File: src/rtl/axis_video_pattern_pkg.sv
// Shared types and constants for the AXI4-Stream video pattern source.
// Pixel layout is BGRA: B[31:24] G[23:16] R[15:8] A[7:0].
package axis_video_pattern_pkg;

  localparam int PIX_W = 32;

  typedef enum logic [1:0] {
    SOLID   = 2'd0,
    BARS    = 2'd1,
    RAMP    = 2'd2,
    CHECKER = 2'd3
  } pattern_e;

  typedef enum logic [1:0] {
    ST_IDLE   = 2'd0,
    ST_ACTIVE = 2'd1,
    ST_HBLANK = 2'd2,
    ST_VBLANK = 2'd3
  } state_e;

  localparam logic [PIX_W-1:0] WHITE = 32'hFFFF_FFFF;
  localparam logic [PIX_W-1:0] BLACK = 32'h0000_00FF;

  // Bar order: white, yellow, cyan, green, magenta, red, blue, black.
  localparam logic [PIX_W-1:0] BAR_COLOR [8] = '{
    32'hFFFF_FFFF, 32'h00FF_FFFF, 32'hFFFF_00FF, 32'h00FF_00FF,
    32'hFF00_FFFF, 32'h0000_FFFF, 32'hFF00_00FF, 32'h0000_00FF
  };

endpackage

File: src/rtl/axis_video_pattern_pixel.sv
// Combinational pattern generator: one BGRA pixel from (mode, x, y[3], solid colour).
module axis_video_pattern_pixel
  import axis_video_pattern_pkg::*;
#(
  parameter int IMAGE_WIDTH = 640
) (
  input  logic [1:0]       i_mode,
  input  logic [15:0]      i_x,
  input  logic             i_y_b3,
  input  logic [PIX_W-1:0] i_solid,
  output logic [PIX_W-1:0] o_pixel
);

  logic [2:0] w_bar;

  assign w_bar = 3'(({16'd0, i_x} * 32'd8) / 32'(IMAGE_WIDTH));

  always_comb begin
    o_pixel = BLACK;
    case (pattern_e'(i_mode))
      SOLID:   o_pixel = i_solid;
      BARS:    o_pixel = BAR_COLOR[w_bar];
      RAMP:    o_pixel = {i_x[7:0], i_x[7:0], i_x[7:0], 8'hFF};
      CHECKER: o_pixel = (i_x[3] ^ i_y_b3) ? WHITE : BLACK;
      default: o_pixel = BLACK;
    endcase
  end

endmodule

File: src/rtl/axis_video_pattern_src.sv
// AXI4-Stream (UG934 framing) BGRA test-pattern source: tuser = SOF, tlast = EOL.
// Define AXIS_VPG_BLANKING_EN to insert HBLANK/VBLANK idle cycles between lines/frames.
module axis_video_pattern_src
  import axis_video_pattern_pkg::*;
#(
  parameter int IMAGE_WIDTH    = 640,
  parameter int IMAGE_HEIGHT   = 426,
  parameter int PIXEL_PER_CLK  = 1,
  parameter int BITS_PER_PIXEL = 32,
  parameter int HBLANK         = 16,
  parameter int VBLANK         = 64
) (
  input  logic                          clk,
  input  logic                          rst_n,
  input  logic                          start,
  input  logic                          continuous,
  input  logic                          stop,
  input  logic [1:0]                    mode,
  input  logic [31:0]                   solid_color,
  output logic [PIXEL_PER_CLK*32-1:0]   m_axis_video_tdata,
  output logic                          m_axis_video_tvalid,
  input  logic                          m_axis_video_tready,
  output logic                          m_axis_video_tlast,
  output logic                          m_axis_video_tuser,
  output logic                          busy,
  output logic                          frame_done,
  output logic [15:0]                   frame_count,
  output logic [1:0]                    dbg_state
);

  localparam int BEAT_W = PIXEL_PER_CLK * PIX_W;
  localparam logic [15:0] X_LAST = 16'(IMAGE_WIDTH - PIXEL_PER_CLK);
  localparam logic [15:0] Y_LAST = 16'(IMAGE_HEIGHT - 1);
  localparam logic [15:0] X_STEP = 16'(PIXEL_PER_CLK);
  localparam logic [15:0] H_LOAD = 16'(HBLANK - 1);
  localparam logic [15:0] V_LOAD = 16'(VBLANK - 1);

`ifdef AXIS_VPG_BLANKING_EN
  localparam bit BLANK_EN = 1'b1;
`else
  localparam bit BLANK_EN = 1'b0;
`endif
  localparam bit H_BLANK_ON = BLANK_EN && (HBLANK > 0);
  localparam bit V_BLANK_ON = BLANK_EN && (VBLANK > 0);

  if ((IMAGE_WIDTH % PIXEL_PER_CLK) != 0) begin : g_bad_width
    $error("IMAGE_WIDTH must be a multiple of PIXEL_PER_CLK");
  end
  if ((PIXEL_PER_CLK != 1 && PIXEL_PER_CLK != 2 && PIXEL_PER_CLK != 4 && PIXEL_PER_CLK != 8)
      || BITS_PER_PIXEL != 32) begin : g_bad_format
    $error("PIXEL_PER_CLK must be 1/2/4/8 and BITS_PER_PIXEL must be 32");
  end
  if (HBLANK < 0 || HBLANK > 65536 || VBLANK < 0 || VBLANK > 65536) begin : g_bad_blank
    $error("HBLANK/VBLANK must fit the 16-bit blanking counter");
  end

  state_e             r_state;
  logic [15:0]        r_x, r_y, r_blank, r_frame_count;
  logic [1:0]         r_mode;
  logic [31:0]        r_solid;
  logic [BEAT_W-1:0]  r_tdata;
  logic               r_tvalid, r_tlast, r_tuser, r_frame_done, r_stop;

  logic               w_accept, w_eol, w_eof, w_continue, w_load, w_sof;
  logic [15:0]        w_gx, w_gy;
  logic [1:0]         w_mode;
  logic [31:0]        w_solid;
  logic [BEAT_W-1:0]  w_pix;

  assign w_accept   = r_tvalid & m_axis_video_tready;
  assign w_eol      = (r_x == X_LAST);
  assign w_eof      = w_eol & (r_y == Y_LAST);
  // A stop arriving with the final beat still ends this frame.
  assign w_continue = continuous & ~(r_stop | stop);

  // Coordinate of the beat to load into the output register this cycle.
  always_comb begin
    w_load = 1'b0;
    w_sof  = 1'b0;
    w_gx   = r_x;
    w_gy   = r_y;
    case (r_state)
      ST_IDLE: begin
        if (start) begin
          w_load = 1'b1;
          w_sof  = 1'b1;
          w_gx   = 16'd0;
          w_gy   = 16'd0;
        end
      end
      ST_ACTIVE: begin
        if (w_accept) begin
          if (!w_eol) begin
            w_load = 1'b1;
            w_gx   = r_x + X_STEP;
          end else if (!w_eof) begin
            w_load = !H_BLANK_ON;
            w_gx   = 16'd0;
            w_gy   = r_y + 16'd1;
          end else begin
            w_load = w_continue & !V_BLANK_ON;
            w_sof  = 1'b1;
            w_gx   = 16'd0;
            w_gy   = 16'd0;
          end
        end
      end
      ST_HBLANK: w_load = (r_blank == 16'd0);
      ST_VBLANK: begin
        w_load = (r_blank == 16'd0);
        w_sof  = 1'b1;
      end
    endcase
  end

  // Mode and solid colour come straight from the inputs on the SOF beat, then hold.
  assign w_mode  = w_sof ? mode : r_mode;
  assign w_solid = w_sof ? solid_color : r_solid;

  for (genvar i = 0; i < PIXEL_PER_CLK; i++) begin : g_pix
    axis_video_pattern_pixel #(.IMAGE_WIDTH(IMAGE_WIDTH)) u_pix (
      .i_mode  (w_mode),
      .i_x     (w_gx + 16'(i)),
      .i_y_b3  (w_gy[3]),
      .i_solid (w_solid),
      .o_pixel (w_pix[i*PIX_W +: PIX_W])
    );
  end

  always_ff @(posedge clk or negedge rst_n) begin
    if (!rst_n) begin
      r_state       <= ST_IDLE;
      r_x           <= 16'd0;
      r_y           <= 16'd0;
      r_blank       <= 16'd0;
      r_frame_count <= 16'd0;
      r_mode        <= 2'd0;
      r_solid       <= 32'd0;
      r_tdata       <= '0;
      r_tvalid      <= 1'b0;
      r_tlast       <= 1'b0;
      r_tuser       <= 1'b0;
      r_frame_done  <= 1'b0;
      r_stop        <= 1'b0;
    end else begin
      r_frame_done <= 1'b0;
      if (w_load) begin
        r_tvalid <= 1'b1;
        r_tdata  <= w_pix;
        r_tlast  <= (w_gx == X_LAST);
        r_tuser  <= w_sof;
        r_x      <= w_gx;
        r_y      <= w_gy;
      end
      if (w_load && w_sof) begin
        r_mode  <= mode;
        r_solid <= solid_color;
      end
      case (r_state)
        ST_IDLE: begin
          if (start) begin
            r_state <= ST_ACTIVE;
            r_stop  <= stop;
          end
        end
        ST_ACTIVE: begin
          if (stop) r_stop <= 1'b1;
          if (w_accept && w_eol) begin
            if (!w_eof) begin
              if (H_BLANK_ON) begin
                r_tvalid <= 1'b0;
                r_x      <= 16'd0;
                r_y      <= r_y + 16'd1;
                r_blank  <= H_LOAD;
                r_state  <= ST_HBLANK;
              end
            end else begin
              r_frame_done  <= 1'b1;
              r_frame_count <= r_frame_count + 16'd1;
              if (w_continue) begin
                if (V_BLANK_ON) begin
                  r_tvalid <= 1'b0;
                  r_x      <= 16'd0;
                  r_y      <= 16'd0;
                  r_blank  <= V_LOAD;
                  r_state  <= ST_VBLANK;
                end
              end else begin
                r_tvalid <= 1'b0;
                r_stop   <= 1'b0;
                r_state  <= ST_IDLE;
              end
            end
          end
        end
        ST_HBLANK, ST_VBLANK: begin
          if (stop) r_stop <= 1'b1;
          if (r_blank == 16'd0) r_state <= ST_ACTIVE;
          else                  r_blank <= r_blank - 16'd1;
        end
      endcase
    end
  end

  assign m_axis_video_tdata  = r_tdata;
  assign m_axis_video_tvalid = r_tvalid;
  assign m_axis_video_tlast  = r_tlast;
  assign m_axis_video_tuser  = r_tuser;
  assign busy                = (r_state != ST_IDLE);
  assign frame_done          = r_frame_done;
  assign frame_count         = r_frame_count;
  assign dbg_state           = r_state;

endmodule

File: config.mk
export PLATFORM = ihp-sg13g2
export DESIGN_NAME = axis_video_pattern_src
export DESIGN_NICKNAME = d
export VERILOG_FILES = /design/src/rtl/axis_video_pattern_pkg.sv /design/src/rtl/axis_video_pattern_pixel.sv /design/src/rtl/axis_video_pattern_src.sv
export SDC_FILE = /design/constraint.sdc
export NUM_CORES = 1
export LEC_CHECK = 0
export BUFFER_PORTS_ARGS = -buffer_cell sg13g2_buf_4
export CAP_MARGIN = 20
export CORE_MARGIN = 20
export CORE_UTILIZATION = 45
export DETAILED_ROUTE_END_ITERATION = 16
export GPL_ROUTABILITY_DRIVEN = 0
export GPL_TIMING_DRIVEN = 1
export SLEW_MARGIN = 25
export SYNTH_ARGS = -nofsm -noshare
export SYNTH_HDL_FRONTEND = slang
export SYNTH_HIERARCHICAL = 1
export SYNTH_SLANG_ARGS = --single-unit
File: constraint.sdc
create_clock -name clk -period 3.6 [get_ports clk]
set_input_delay 0.18 -clock clk [delete_from_list [all_inputs] [get_ports clk]]
set_output_delay 0.18 -clock clk [all_outputs]
set_load 0.02 [all_outputs]
# Word-level counts from Yosys, hierarchy flattened
# Memories as Yosys holds them, arrays and structs flattened.
# Index checks and enable logic that the tools add are counted.
totals:
  ff_bits: 137
  latchBits: 0
  ram_bits: 0
  rom_bits: 256
  elab_cells: 100
  mem_count: 1
mem_list:
  columns: ["memory", "words", "width", "rd", "rd_clocked_by_memory_dff", "write_ports", "line_no", "text"]
  rows:
  - ["(no name shown)", 8, 32, 1, 0, 0, "axis_video_pattern_pixel.sv:22", "BARS: o_pixel = BAR_COLOR[w_bar];"]
classes:
  add_sub_neg: 4
  multipliers: 0
  n_div: 1
  n_lt_le_gt_ge: 1
  eq_ne: 16
  shift: 0
  mux: 43
  n_bitwise: 8
  n_reduce_logical: 12
ops:
  columns: ["cell", "n"]
  rows:
  - ["32-bit two-way mux", 4]
  - ["32-bit case mux with 4 select lines", 1]
  - ["16-bit two-way mux", 7]
  - ["16-bit case mux with 2 select lines", 2]
  - ["16-bit by 1-bit adder with 16-bit output (second input constant)", 3]
  - ["19-bit by 10-bit divider with 32-bit output (second input constant)", 1]
  - ["16-bit by 10-bit == test with 1-bit output (second input constant)", 2]
  - ["1-bit two-way mux", 19]
  - ["16-bit by 9-bit == test with 1-bit output (second input constant)", 1]
  - ["16-bit zero test", 1]
  - ["16-bit by 1-bit subtractor with 16-bit output (second input constant)", 1]
  - ["2-bit two-way mux", 6]
  - ["2-bit != test (second input constant)", 6]
  - ["5-bit AND reduction", 2]
  - ["1-bit case mux with 3 select lines", 3]
  - ["2-bit == test (second input constant)", 4]
  - ["2-bit case mux with 3 select lines", 1]
  - ["2-bit by 1-bit == test with 1-bit output (second input constant)", 2]
  - ["4-bit greater-or-equal comparator (second input constant)", 1]
  - ["2-bit zero test", 2]
  - ["3-bit NOT with 4-bit output", 1]
  - ["2-bit nonzero test", 2]
  - ["1-bit AND", 3]
  - ["3-bit AND reduction", 1]
  - ["7 further kinds", 9]

# Logic depth before layout (Yosys ltp)
logic_depth:
  depth_word: 12
  depth_mapped: 22

# Hierarchy
# The synthesis kept the hierarchy.
by_module_without_submodules:
  columns: ["mod", "instances", "cells_per_inst", "area_each_um2"]
  rows:
  - ["axis_video_pattern_src", 1, 523, 10926.2]
  - ["axis_video_pattern_pixel", 1, 308, 3158.6]

# Least setup slack after synthesis
# Ideal clock, no wire load.
synth_path:
  path_type: "register -> register"
  start: "register r_state[0], in the netlist dbg_state[0]"
  end: "register r_tdata[24], in the netlist m_axis_video_tdata[24]"
  setup_ns: 0.122
  arrival_time_ns: 2.989
  slack_ns: 0.489
  path_stages_with_launch: 21
  synth_period_minus_slack_ns: 3.111
  cell_sequence: "dfrbpq_1 > buf_8 > nand3_1 > buf_1 > nor3_2 > and4_1 > mux2_1 > buf_16 > nor3_2 > nand3_1 > and4_1 > a22oi_1 > buf_8 > mux2_1 > a221oi_1 > buf_2 > xnor2_1 > a221oi_1 > nor4_2 > o21ai_1 > mux2_1"
synth_between:
  elab_chain_len: 8
  elab_cells_between_ends: 23
  cone_classes: "div: 1; eq/ne: 6; mux: 10; bitwise: 2; reduce/logical: 3; memory: 1"
synth_lines:
  columns: ["item", "line_no", "text"]
  rows:
  - ["start: declaration", "axis_video_pattern_src.sv:57", "state_e r_state;"]
  - ["start signal: assignment", "axis_video_pattern_src.sv:132", "r_state <= ST_IDLE;"]
  - ["start signal: assignment", "axis_video_pattern_src.sv:162", "r_state <= ST_ACTIVE;"]
  - ["start signal: assignment", "axis_video_pattern_src.sv:175", "r_state <= ST_HBLANK;"]
  - ["2-bit by 1-bit == test with 1-bit output or 2-bit zero test (tied branches)", "axis_video_pattern_src.sv:82", "case (r_state)"]
  - ["16-bit case mux with 2 select lines (*)", "axis_video_pattern_src.sv:82", null]
  - ["via w_gx[10]", "axis_video_pattern_src.sv:65", "logic [15:0] w_gx, w_gy;"]
  - ["19-bit by 10-bit divider with 32-bit output (*)", "axis_video_pattern_pixel.sv:16", "assign w_bar = 3'(({16'd0, i_x} * 32'd8) / 32'(IMAGE_WIDTH));"]
  - ["3-bit NOT with 4-bit output (implied by the code) (*)", "axis_video_pattern_pixel.sv:22", null]
  - ["memory read 8 x 32 bit (*)", null, null]
  - ["32-bit two-way mux (implied by the code) (*) (2 in a row)", "axis_video_pattern_pixel.sv:22", null]
  - ["32-bit case mux with 4 select lines (*)", "axis_video_pattern_pixel.sv:20", "case (pattern_e'(i_mode))"]
  - ["via w_pix[24]", "axis_video_pattern_src.sv:68", "logic [BEAT_W-1:0] w_pix;"]
  - ["end signal: assignment", "axis_video_pattern_src.sv:149", "r_tdata <= w_pix;"]
  - ["end: declaration", "axis_video_pattern_src.sv:61", "logic [BEAT_W-1:0] r_tdata;"]
# Mark *: on every way through the listed nets, which the timed path passes. The rest lies on a longest branch. The select of a mux whose other input is x is not followed.
# A chain may end at the register's enable or synchronous reset.

# Worst setup path after layout
layout_path:
  start: "register r_x[1]"
  end: "register r_tdata[29], in the netlist m_axis_video_tdata[29]"
layout_between:
  elab_chain_len: 10
  elab_cells_between_ends: 33
  cone_classes: "add/sub: 1; div: 1; eq/ne: 4; mux: 22; bitwise: 3; reduce/logical: 1; memory: 1"
layout_lines:
  columns: ["item", "line_no", "text"]
  rows:
  - ["start: declaration", "axis_video_pattern_src.sv:58", "logic [15:0] r_x, r_y, r_blank, r_frame_count;"]
  - ["start signal: assignment", "axis_video_pattern_src.sv:152", "r_x <= w_gx;"]
  - ["16-bit by 1-bit adder with 16-bit output or 16-bit by 10-bit == test with 1-bit output (tied branches)", "axis_video_pattern_src.sv:95, axis_video_pattern_src.sv:71", null]
  - ["16-bit two-way mux (*)", "axis_video_pattern_src.sv:93", "if (!w_eol) begin"]
  - ["16-bit two-way mux (*)", "axis_video_pattern_src.sv:92", "if (w_accept) begin"]
  - ["16-bit case mux with 2 select lines (*)", "axis_video_pattern_src.sv:82", null]
  - ["via w_gx[10]", "axis_video_pattern_src.sv:65", null]
  - ["19-bit by 10-bit divider with 32-bit output (*)", "axis_video_pattern_pixel.sv:16", null]
  - ["3-bit NOT with 4-bit output (implied by the code) (*)", "axis_video_pattern_pixel.sv:22", null]
  - ["memory read 8 x 32 bit (*)", null, null]
  - ["32-bit two-way mux (implied by the code) (*) (2 in a row)", "axis_video_pattern_pixel.sv:22", null]
  - ["32-bit case mux with 4 select lines (*)", "axis_video_pattern_pixel.sv:20", null]
  - ["via w_pix[29]", "axis_video_pattern_src.sv:68", null]
# Marks and branches as above.

==> results.txt <==
Final WS setup -> 0.1848 ns
Ant. Diodes -> 0
WL/cell -> 26.96 um
crit share post-route -> 94.87%
I/O pin count -> 95
critical path type -> reg2reg
CTS Buffer Depth -> 3
final global-route overflow total -> 0
ys flop type -> dfrbpq_1
sequential cell area fraction in the yosys report -> 41.74%
Crit path largest cell delay -> 0.25 ns
pin count of the biggest net entering global routing -> 17
CTS clk-pin slew, worst paths -> 0.02 ns
initial antenna violation count -> 0
placed cell count -> 940
hold wc startpoint -> solid_color[31]
reg2reg end -> m_axis_video_tdata[29]
Total Wirelength -> 28.01 mm
Slowest cell on crit path -> mux2_1
number of synthesized register bits -> 120
end of the worst hold path -> r_solid[31]
CP dominant cell by count -> mux2_1
Max Fclk -> 0.2928 GHz
layout cell share with drive strength beyond 1 -> 17.32%
Nets -> 1073
crit start category -> flop
Slew Limit Headroom -> 82.74%
worst-path maximum fanout -> 8
PD cells -> 279.1 nW/um^2
Via Count -> 6672
syn_area_per_cell -> 16.95 um^2
# rows -> 46
pre-CTS setup slack -> 0.002020 ns
DRC errors left -> 0
final setup violation count -> 0
die area -> 47050 um^2
initial DRC count -> 344
DP HPWL -> 20.98 mm
Num CTS Buffers -> 49
Final Max Slew Viols -> 0
remaining antenna violation count -> 0
gr usage total -> 7.843%
reg2reg setup slack -> 0.18 ns
Reg-to-Reg Start -> r_x[1]
Syn. warnings -> 4
Initial Util -> 45.86%
Final Power -> 4.822 mW
Die X -> 216.9 um
vias in the first global route -> 6811
worst-case reg-to-reg path depth -> 21
Die Ht -> 216.9 um
CTS H-tree depth -> 5
Taps Inserted -> 0
run status -> complete, but fails checks
non-filler instance count after layout -> 1039
Mapped Cells -> 831
Synth-to-Final Area Change -> 22.67%
CTS tree -> done
Placed Area -> 15100 um^2
root buffer cell -> buf_8
worst min-delay path class -> in2reg
Leak -> 982.2 nW
worst setup path start -> r_x[1]
max-fanout violation count -> 1
clk sinks -> 120
Critical Path AT -> 3.66 ns
Largest delay share family, worst path -> compound AO/OA/AOI/OAI gates
Max Clock Skew -> 0.004013 ns
failing checks -> fanout limit
drt pass-1 iters -> 5
syn_nets -> 871
synthesized area -> 14090 um^2
nature of the critical path endpoint -> flop
required time worst endpoint -> 3.85 ns
worst vdd ir -> 3.035 mV
worst-skew pair later-pin latency -> 0.37 ns
Distinct cells, synth -> 40
first-pass GRT wire length -> 43.83 mm
worst-path cell chain -> nand4_1, buf_1, nor3_2, and4_1, mux2_1, buf_1, xnor2_1, nand2_1, a21o_1, a21o_1, a21oi_2, mux2_1, a221oi_1, buf_2, buf_1, mux2_1, a221oi_1, nor4_2, buf_8, o21ai_1, mux2_1
Tmin final -> 3.415 ns
Vias per Instance -> 6.422
Hold Crit Depth -> 2
most frequent cells in the layout -> mux2_1, dfrbpq_1, buf_4
Final Cell Area -> 17280 um^2
core area -> 30710 um^2
Worst Path Buf+Inv -> 5
worst slew pin tran -> 0.4329 ns
Port Buf Inserts -> 93
Max-Cap Viols -> 0
final hold vios -> 0
## stage by stage
step / util, % / hold slack, ns / TNS (ns)
2_1_floorplan: - / 0.2634 / 0
3_3_place_gp: 49.16 / 0.2726 / 0
3_5_place_dp: 49.16 / 0.2713 / 0
4_1_cts: 55.58 / 0.0002099 / 0
5_1_grt: 56.26 / 0.001225 / -0.4947
6_report: 56.26 / 0.02033 / 0
## cell families after synthesis
family	after synthesis	share of synthesized area [%]
DFF	120	41.74
AOI/OAI and AO/OA	148	10.82
and+or+nand+nor	325	21.45
buffers and inverters	88	7.459
other	1	0.05153
xor gates and xnor gates	28	2.886
muxes	121	15.60
## worst max path at each step
| stage | end | slack, ns | cells after the start |
|---|---|---|---|
| finish | m_axis_video_tdata[29] | 0.18 | 21 |
| global route | m_axis_video_tdata[29] | -0.08 | 21 |
| CTS | m_axis_video_tdata[31] | 0.0005 | 18 |
| detailed placement | m_axis_video_tdata[24] | 0.002 | 18 |
| global placement | m_axis_video_tdata[31] | 0.05 | 18 |
| floorplan | m_axis_video_tdata[24] | 0.49 | 20 |
## power breakdown
part           total, mW  internal [mW]  switching [mW]
Clock               1.84           1.32           0.516
Sequential          2.14           2.05          0.0975
Combinational      0.840          0.423           0.417
## registers in the layout, summed over array words and instances, names as in the netlist
| signal | flops |
|---|---|
| m_axis_video_tdata | 32 |
| r_solid | 32 |
| frame_count | 16 |
| r_x | 16 |
| r_y | 16 |
| r_mode | 2 |
| dbg_state | 1 |
| frame_done | 1 |
| m_axis_video_tlast | 1 |
| m_axis_video_tuser | 1 |
| m_axis_video_tvalid | 1 |
| r_stop | 1 |
## routing by layer
| metal | track usage [%] | up-vias | share of wire (%) | routed length, um |
|---|---|---|---|---|
| Metal5 | 0 | - | 0 | 0 |
| Metal4 | 0 | 0 | 3.0 | 844 |
| Metal3 | 12.94 | 156 | 46 | 12910 |
| Metal2 | 19.07 | 3076 | 51 | 14260 |
| Metal1 | - | 3440 | - | - |
## synth_stat cells (3+ instances only)
library cell | instances | share of area [%]
a21oi_1 | 39 | 2.5
nand2b_1 | 46 | 3.0
buf_16 | 4 | 1.3
nor2_2 | 4 | 0.31
nand2_2 | 4 | 0.31
a221oi_1 | 14 | 1.4
and3_1 | 5 | 0.45
a22oi_1 | 10 | 0.77
nor3_2 | 5 | 0.58
o21ai_1 | 63 | 4.1
nand3b_1 | 5 | 0.45
nor3_1 | 13 | 0.84
and2_1 | 23 | 1.5
nor2b_1 | 10 | 0.64
buf_2 | 11 | 0.71
a21oi_2 | 4 | 0.41
buf_4 | 21 | 2.2
inv_1 | 24 | 0.93
a21o_1 | 18 | 1.6
buf_1 | 19 | 0.98
xor2_1 | 7 | 0.72
nor2b_2 | 3 | 0.27
mux2_1 | 120 | 15
xnor2_1 | 21 | 2.2
or3_1 | 3 | 0.27
nor2_1 | 49 | 2.5
and4_1 | 5 | 0.52
nand4_1 | 26 | 2.0
dfrbpq_1 | 120 | 42
buf_8 | 8 | 1.3
nor4_2 | 4 | 0.62
nor4_1 | 8 | 0.62
or2_1 | 10 | 0.64
nand2_1 | 53 | 2.7
nand3_1 | 47 | 3.0
## repair_timing
| item | in CTS | in global routing |
|---|---|---|
| resized for setup | 0 | 3 |
| cloned | 0 | 0 |
| hold endpoints to repair | 27 | 4 |
| pin swaps | 1 | 10 |
| hold buffers | 26 | 4 |
| setup buffers | 0 | 12 |
| endpoints found under the setup margin | 7 | 24 |
## area by class of cell
cell class                 instances  area (um^2)
clock buffer                      49         1504
tie                                1        7.258
clock inverter                     8        43.55
timing repair buffer             214         2556
fill                            1605        13440
sequential                       120         5879
inverter                          25        137.9
multi-input combinational        622         7151
Power figures use the tool's default switching activity.
